File: config.mk
export PLATFORM = ihp-sg13g2
export DESIGN_NAME = booth_mul_pipe
export DESIGN_NICKNAME = d
export VERILOG_FILES = /design/src/rtl/booth_mul_pkg.sv /design/src/rtl/booth_mul_pipe_pp_gen.sv /design/src/rtl/booth_mul_pipe.sv
export SDC_FILE = /design/constraint.sdc
export NUM_CORES = 2
export LEC_CHECK = 0
export BUFFER_PORTS_ARGS = -buffer_cell sg13g2_buf_2
export CELL_PAD_IN_SITES_DETAIL_PLACEMENT = 0
export CELL_PAD_IN_SITES_GLOBAL_PLACEMENT = 2
export CORE_MARGIN = 17
export CORE_UTILIZATION = 40
export DETAILED_ROUTE_END_ITERATION = 6
export MAX_ROUTING_LAYER = Metal4
export PLACE_DENSITY = 0.75
export SYNTH_ARGS = -nofsm -noshare
export SYNTH_HDL_FRONTEND = slang
export SYNTH_SLANG_ARGS = --single-unit
File: constraint.sdc
create_clock -name clk -period 7 [get_ports clk]
set_clock_uncertainty 0.2 [all_clocks]
set_input_delay 0.35 -clock clk [delete_from_list [all_inputs] [get_ports clk]]
set_output_delay 0.35 -clock clk [all_outputs]
set_load 0.005 [all_outputs]
File: src/rtl/booth_mul_pkg.sv
// Shared constants, Booth digit encoding and compressor-tree sizing helpers
// for the pipelined radix-4 Booth multiplier.
package booth_mul_pkg;

  // Edges from the accepting edge to the edge that raises out_valid.
  localparam int LAT = 4;

  typedef enum logic [2:0] {ZERO, POS1, POS2, NEG1, NEG2} booth_digit_e;

  function automatic int ew_of(input int width);
    return width + 2;
  endfunction

  function automatic int nd_of(input int width);
    return (width + 2) / 2;
  endfunction

  // Row count after one level of 3:2 compression.
  function automatic int csa_rows(input int n);
    return (n / 3) * 2 + n % 3;
  endfunction

  function automatic int rows_after(input int n, input int levels);
    int m;
    m = n;
    for (int i = 0; i < 16; i++)
      if (i < levels) m = csa_rows(m);
    return m;
  endfunction

  function automatic int levels_to4(input int n);
    int m;
    int lv;
    m = n;
    lv = 0;
    for (int i = 0; i < 16; i++)
      if (m > 4) begin
        m = csa_rows(m);
        lv++;
      end
    return lv;
  endfunction

  // Triplet is {b[2i+1], b[2i], b[2i-1]}.
  function automatic booth_digit_e booth_digit(input logic [2:0] triplet);
    booth_digit_e d;
    case (triplet)
      3'b001, 3'b010: d = POS1;
      3'b011:         d = POS2;
      3'b100:         d = NEG2;
      3'b101, 3'b110: d = NEG1;
      default:        d = ZERO;
    endcase
    return d;
  endfunction

endpackage

File: src/rtl/booth_mul_pipe_pp_gen.sv
// One Booth partial-product row: selects 0, +-a or +-2a from a recoded triplet.
module booth_pp_gen
  import booth_mul_pkg::*;
#(
  parameter int EW = 34
) (
  input  logic [EW-1:0] a_ext_i,
  input  logic [2:0]    triplet_i,
  output logic [EW:0]   row_o,
  output logic          neg_o,
  output logic          comp_o
);

  booth_digit_e dig;
  logic [EW:0]  mag;

  // Negative digits emit the one's complement; the +1 rides in neg_o.
  always_comb begin
    dig = booth_digit(triplet_i);
    mag = '0;
    case (dig)
      POS1, NEG1: mag = {a_ext_i[EW-1], a_ext_i};
      POS2, NEG2: mag = {a_ext_i, 1'b0};
      default:    mag = '0;
    endcase
    neg_o  = (dig == NEG1) || (dig == NEG2);
    row_o  = neg_o ? ~mag : mag;
    comp_o = ~row_o[EW];
  end

endmodule

File: src/rtl/booth_mul_pipe.sv
// Pipelined radix-4 Booth multiplier: operand capture, three compressor
// stages and a final 4:2 + carry-propagate stage, with a global stall enable.
module booth_mul_pipe
  import booth_mul_pkg::*;
#(
  parameter int WIDTH = 32,
  parameter int TAG_W = 4
) (
  input  logic               clk,
  input  logic               rst_n,
  input  logic               in_valid,
  output logic               in_ready,
  input  logic [WIDTH-1:0]   a,
  input  logic [WIDTH-1:0]   b,
  input  logic               a_signed,
  input  logic               b_signed,
  input  logic [TAG_W-1:0]   in_tag,
  output logic               out_valid,
  input  logic               out_ready,
  output logic [2*WIDTH-1:0] product,
  output logic [TAG_W-1:0]   out_tag
);

  localparam int EW = ew_of(WIDTH);
  localparam int ND = nd_of(WIDTH);
  localparam int PW = 2 * WIDTH;
  localparam int NR = ND + 1;
  localparam int IW = $clog2(NR);
  localparam int R1 = csa_rows(NR);
  localparam int LT = levels_to4(R1);
  localparam int L2 = (LT + 1) / 2;
  localparam int L3 = LT - L2;
  localparam int R2 = rows_after(R1, L2);

  typedef logic [PW-1:0]          vec_t;
  typedef logic [NR-1:0][PW-1:0]  rows_t;
  typedef logic [IW-1:0]          idx_t;

  function automatic vec_t maj(input vec_t x, input vec_t y, input vec_t z);
    return (x & y) | (x & z) | (y & z);
  endfunction

  // Sum of the -2^(EW+1) terms that complete each row's 1-prefix sign extension.
  function automatic vec_t comp_const();
    vec_t acc;
    acc = '0;
    for (int i = 0; i < ND; i++) acc = acc + (vec_t'(1) << (EW + 1 + 2 * i));
    return -acc;
  endfunction

  localparam vec_t COMP_K = comp_const();

  function automatic rows_t csa_level(input rows_t r, input int n);
    rows_t o;
    int    base;
    o    = '0;
    base = 2 * (n / 3);
    for (int g = 0; g < NR / 3; g++)
      if (3 * g + 2 < n) begin
        o[idx_t'(2 * g)]     = r[3*g] ^ r[3*g+1] ^ r[3*g+2];
        o[idx_t'(2 * g + 1)] = maj(r[3*g], r[3*g+1], r[3*g+2]) << 1;
      end
    for (int i = 0; i < NR; i++)
      if (i >= 3 * (n / 3) && i < n) o[idx_t'(base + i - 3 * (n / 3))] = r[i];
    return o;
  endfunction

  function automatic rows_t reduce(input rows_t r, input int n, input int levels);
    rows_t o;
    int    m;
    o = r;
    m = n;
    for (int lv = 0; lv < 16; lv++)
      if (lv < levels) begin
        o = csa_level(o, m);
        m = csa_rows(m);
      end
    return o;
  endfunction

  // Handshake: a beat moves on a port when valid && ready on the same rising
  // edge; the whole pipe advances only when the output slot is empty or drains.
  logic                    en;
  logic [LAT:0]            vld_q;
  logic [LAT:0][TAG_W-1:0] tag_q;
  vec_t                    prod_q, prod_d;

  assign en        = !vld_q[LAT] || out_ready;
  assign in_ready  = en;
  assign out_valid = vld_q[LAT];
  assign out_tag   = tag_q[LAT];
  assign product   = prod_q;

  logic [EW-1:0] op_a_q, op_a_d;
  logic [EW:0]   op_b_q, op_b_d;

  assign op_a_d = {{2{a_signed & a[WIDTH-1]}}, a};
  assign op_b_d = {{2{b_signed & b[WIDTH-1]}}, b, 1'b0};

  logic [ND-1:0] neg;
  rows_t         pp_rows;
  vec_t          corr;

  for (genvar i = 0; i < ND; i++) begin : g_pp
    logic [EW:0] row;
    logic        comp;
    booth_pp_gen #(.EW(EW)) u_pp (
      .a_ext_i   (op_a_q),
      .triplet_i (op_b_q[2*i+2:2*i]),
      .row_o     (row),
      .neg_o     (neg[i]),
      .comp_o    (comp)
    );
    assign pp_rows[i] = vec_t'({comp, row}) << (2 * i);
  end

  // Negate bits sit at even columns below EW+1, so they share a row with COMP_K.
  always_comb begin
    corr = COMP_K;
    for (int i = 0; i < ND; i++) corr[2*i] = neg[i];
  end
  assign pp_rows[ND] = corr;

  rows_t s1_q, s1_d, s2_q, s2_d, s3_q, s3_d;
  vec_t  t_s, t_c, f_s, f_c;

  assign s1_d = csa_level(pp_rows, NR);
  assign s2_d = reduce(s1_q, R1, L2);
  assign s3_d = reduce(s2_q, R2, L3);

  always_comb begin
    t_s    = s3_q[0] ^ s3_q[1] ^ s3_q[2];
    t_c    = maj(s3_q[0], s3_q[1], s3_q[2]) << 1;
    f_s    = t_s ^ t_c ^ s3_q[3];
    f_c    = maj(t_s, t_c, s3_q[3]) << 1;
    prod_d = f_s + f_c;
  end

  always_ff @(posedge clk) begin
    if (en) begin
      op_a_q <= op_a_d;
      op_b_q <= op_b_d;
      s1_q   <= s1_d;
      s2_q   <= s2_d;
      s3_q   <= s3_d;
    end
  end

  always_ff @(posedge clk or negedge rst_n) begin
    if (!rst_n) begin
      vld_q  <= '0;
      tag_q  <= '0;
      prod_q <= '0;
    end else if (en) begin
      vld_q  <= {vld_q[LAT-1:0], in_valid};
      tag_q  <= {tag_q[LAT-1:0], in_tag};
      prod_q <= prod_d;
    end
  end

endmodule

==> reports/qor.yml <==
status:
  outcome: "finished, violations left"
  violations: "fanout limit"
worst_hold_path:
  hp-class: "reg2reg"
yosys:
  synth_seq_cells: 1093
  yosys_warnings: 1
  syn_area_mm2: 0.143
  avgSynthCellArea_um2: 14.1
  seq_area_frac_synth_pct: 37.4
  ys_types: 35
  ys.flop_type: "dfrbpq_1"
  netlist_instances: 10200
sta:
  rsz0062_at_grt: "no"
  slew_violations: 0
  fin_tns_setup_ns: 0
  hold_viol: 0
  max_freq_mhz: 265
  slew_headroom_pct: 59.8
  whs_ns: 0.0795
  setup_viol: 0
  tightest_slew_ns: 1.01
  min_period_ns: 3.77
  drv_fanout: 1
  fin_crit_sh_pct: 53.8
route:
  ant_nets: 0
  num_vias: 65300
  drtIter0Drc: 3454
  wirelength_um: 348000
  drc_errors: 0
  vias_per_cell: 6.03
  drt_pre_antenna_iters: 5
  wire_per_inst_um: 32.2
die:
  die-area_mm2: 0.400
  dieHeight_um: 632
  core.rowCount: 157
  core_mm2: 0.355
  initial_core_util_pct: 40.4
  fp.dieW_um: 632
  io_pins: 144
  nWellTaps: 0
global_route:
  grt_pass1_wl_um: 505000
  grt_max_degree: 17
  antenna_found_initial: 1
  grt_pass1_vias: 66500
  overflow: 0
  grt_usage_pct: 15.1
job:
  cap_violations: 0
cts:
  clock-sinks: 1093
  cts.clk_slew.worst_paths_ns: 0.02
  cts_tree: "built"
  cts_buffers: 186
  clock_path_buffers: 4
  h-tree-depth: 5
  cts-root-buf: "buf_16"
  clk_latency_ns: 0.45
setup_path:
  critical_path_class: "reg2reg"
  cp_data_arrival_time_ns: 3.89
  cp.required_ns: 7.12
  critPathMaxFanout: 6
  startpoint_type: "register"
  cp-end-kind: "register"
final_layout:
  final_cells: 10800
  area_growth_syn_to_layout_pct: 8.91
  fin_nets: 10900
  diodes: 0
  drive_above_1_share_pct: 3.22
placement:
  placed_cells: 10600
  hpwl_um: 288000
  place_congestion: 0.582
  portBuffers: 143
-- metal layers --
metal | routed length [um] | share of wire (%) | track usage [%]
Metal5 | 0 | 0 | -
Metal4 | 8390 | 2.4 | 0.136
Metal2 | 153000 | 44 | 22.0
Metal3 | 186000 | 54 | 21.6
-- flip-flops by register name, summed over array words and instances (netlist names) --
name / cells
op_a_q: 33
op_b_q: 33
out_tag: 4
product: 64
s1_q: 461
s2_q: 271
s3_q: 206
tag_q: 16
vld_q: 5
-- critical path: stages, from the launching register on --
cell      delay (ns)
dfrbpq_1        0.23
xor2_1          0.20
xor2_1          0.26
mux2_1          0.21
or4_1           0.23
a221oi_1        0.39
and2_1          0.18
a221oi_1        0.15
o21ai_1         0.49
o21ai_1         0.28
a21o_1          0.25
o21ai_1         0.19
o21ai_1         0.10
a21oi_2         0.08
xor2_1          0.13
a21oi_2         0.07
-- Yosys cell counts, types with 3 or more instances --
cell / instances / area (um^2)
mux2_1: 149 / 2700
and4_1: 3 / 43.5
nand2b_1: 47 / 426
buf_1: 1558 / 11300
nand2_1: 720 / 5230
nor4_1: 14 / 152
a221oi_1: 490 / 7110
buf_8: 7 / 165
o21ai_1: 700 / 6350
buf_2: 79 / 717
nand4_1: 20 / 218
buf_4: 18 / 261
and3_1: 20 / 254
dfrbpq_1: 1093 / 53500
or4_1: 7 / 102
and2_1: 88 / 798
nor3_1: 298 / 2700
or3_1: 22 / 279
nand3_1: 121 / 1100
or2_1: 44 / 399
a21oi_2: 6 / 87.1
nand3b_1: 7 / 88.9
nor2_1: 1267 / 9200
xor2_1: 709 / 10300
nor2b_1: 31 / 281
a21oi_1: 962 / 8730
xnor2_1: 1035 / 15000
a21o_1: 211 / 2680
inv_1: 352 / 1920
a22oi_1: 82 / 890
-- cells by family (layout without fill, tap and decap cells) --
logic type	after synthesis	after routing	synth area share (%)
compound gates	2451	2451	18.1
xor+xnor	1744	1744	17.7
buf+inv	2015	1670	10.0
flops	1093	1093	37.4
mux	149	149	1.89
other cells	1	1004	0.00507
simple gates	2712	2712	14.9
-- metrics by stage --
| step | setup WS, ns | cell area (um^2) | utilization (%) |
|---|---|---|---|
| after floorplan | 4.18 | 150000 | - |
| after CTS | 3.12 | 156000 | 43.9 |
| after global routing | 2.90 | 156000 | 43.9 |
| after detailed placement | 3.09 | 146000 | 41.1 |
| after global placement | 3.15 | 146000 | 41.1 |
| final | 3.23 | 156000 | 43.9 |
-- repair_timing --
| item | 4_1_cts | 5_1_grt |
|---|---|---|
| hold endpoints to repair | 74 | 0 |
| hold buffers | 72 | 0 |
| setup buffers | 0 | 0 |
| gates resized for setup | 0 | 0 |
-- worst paths after layout --
kind,from,endpoint,slack (ns),cells past startpoint
setup / recovery,s3_q[72]$_DFFE_PP_,product[56]$_DFFE_PN0P_,3.23,15
hold / removal,product[37]$_DFFE_PN0P_,product[37]$_DFFE_PN0P_,0.08,2
setup reg to reg,s3_q[72]$_DFFE_PP_,product[56]$_DFFE_PN0P_,3.23,15
hold reg to reg,product[37]$_DFFE_PN0P_,product[37]$_DFFE_PN0P_,0.08,2
max in group asynchronous,rst_n,tag_q[10]$_DFFE_PN0P_,4.99,6
min in group asynchronous,rst_n,product[21]$_DFFE_PN0P_,0.38,2
-- final cells by class --
cell class / instances / area [um^2]
fillers: 21800 / 199000
multi-input cells: 7056 / 75200
tie cells: 1004 / 7290
inverters: 353 / 1920
repair buffers: 1121 / 9050
clock buffers: 196 / 8870
flip-flops and latches: 1093 / 53500
-- placed cells by master, fill, tap and decap left out, drive strengths merged, types with 32 or more instances in the layout --
cell | netlist | routed
a221oi | 490 | 490
o21ai | 700 | 700
nor2b | 32 | 32
dlygate4sd3 | 0 | 72
buf | 1662 | 1245
nand2b | 47 | 47
tiehi | 1 | 1004
dfrbpq | 1093 | 1093
nor3 | 298 | 298
a21oi | 968 | 968
xor2 | 709 | 709
xnor2 | 1035 | 1035
nand2 | 720 | 720
inv | 353 | 353
and2 | 88 | 88
nor2 | 1268 | 1268
nand3 | 121 | 121
or2 | 44 | 44
a22oi | 82 | 82
mux2 | 149 | 149
a21o | 211 | 211
Power is left out: the tool's default activity adds up to more than one toggle a clock period on the data nets, which glitch-free logic cannot reach.
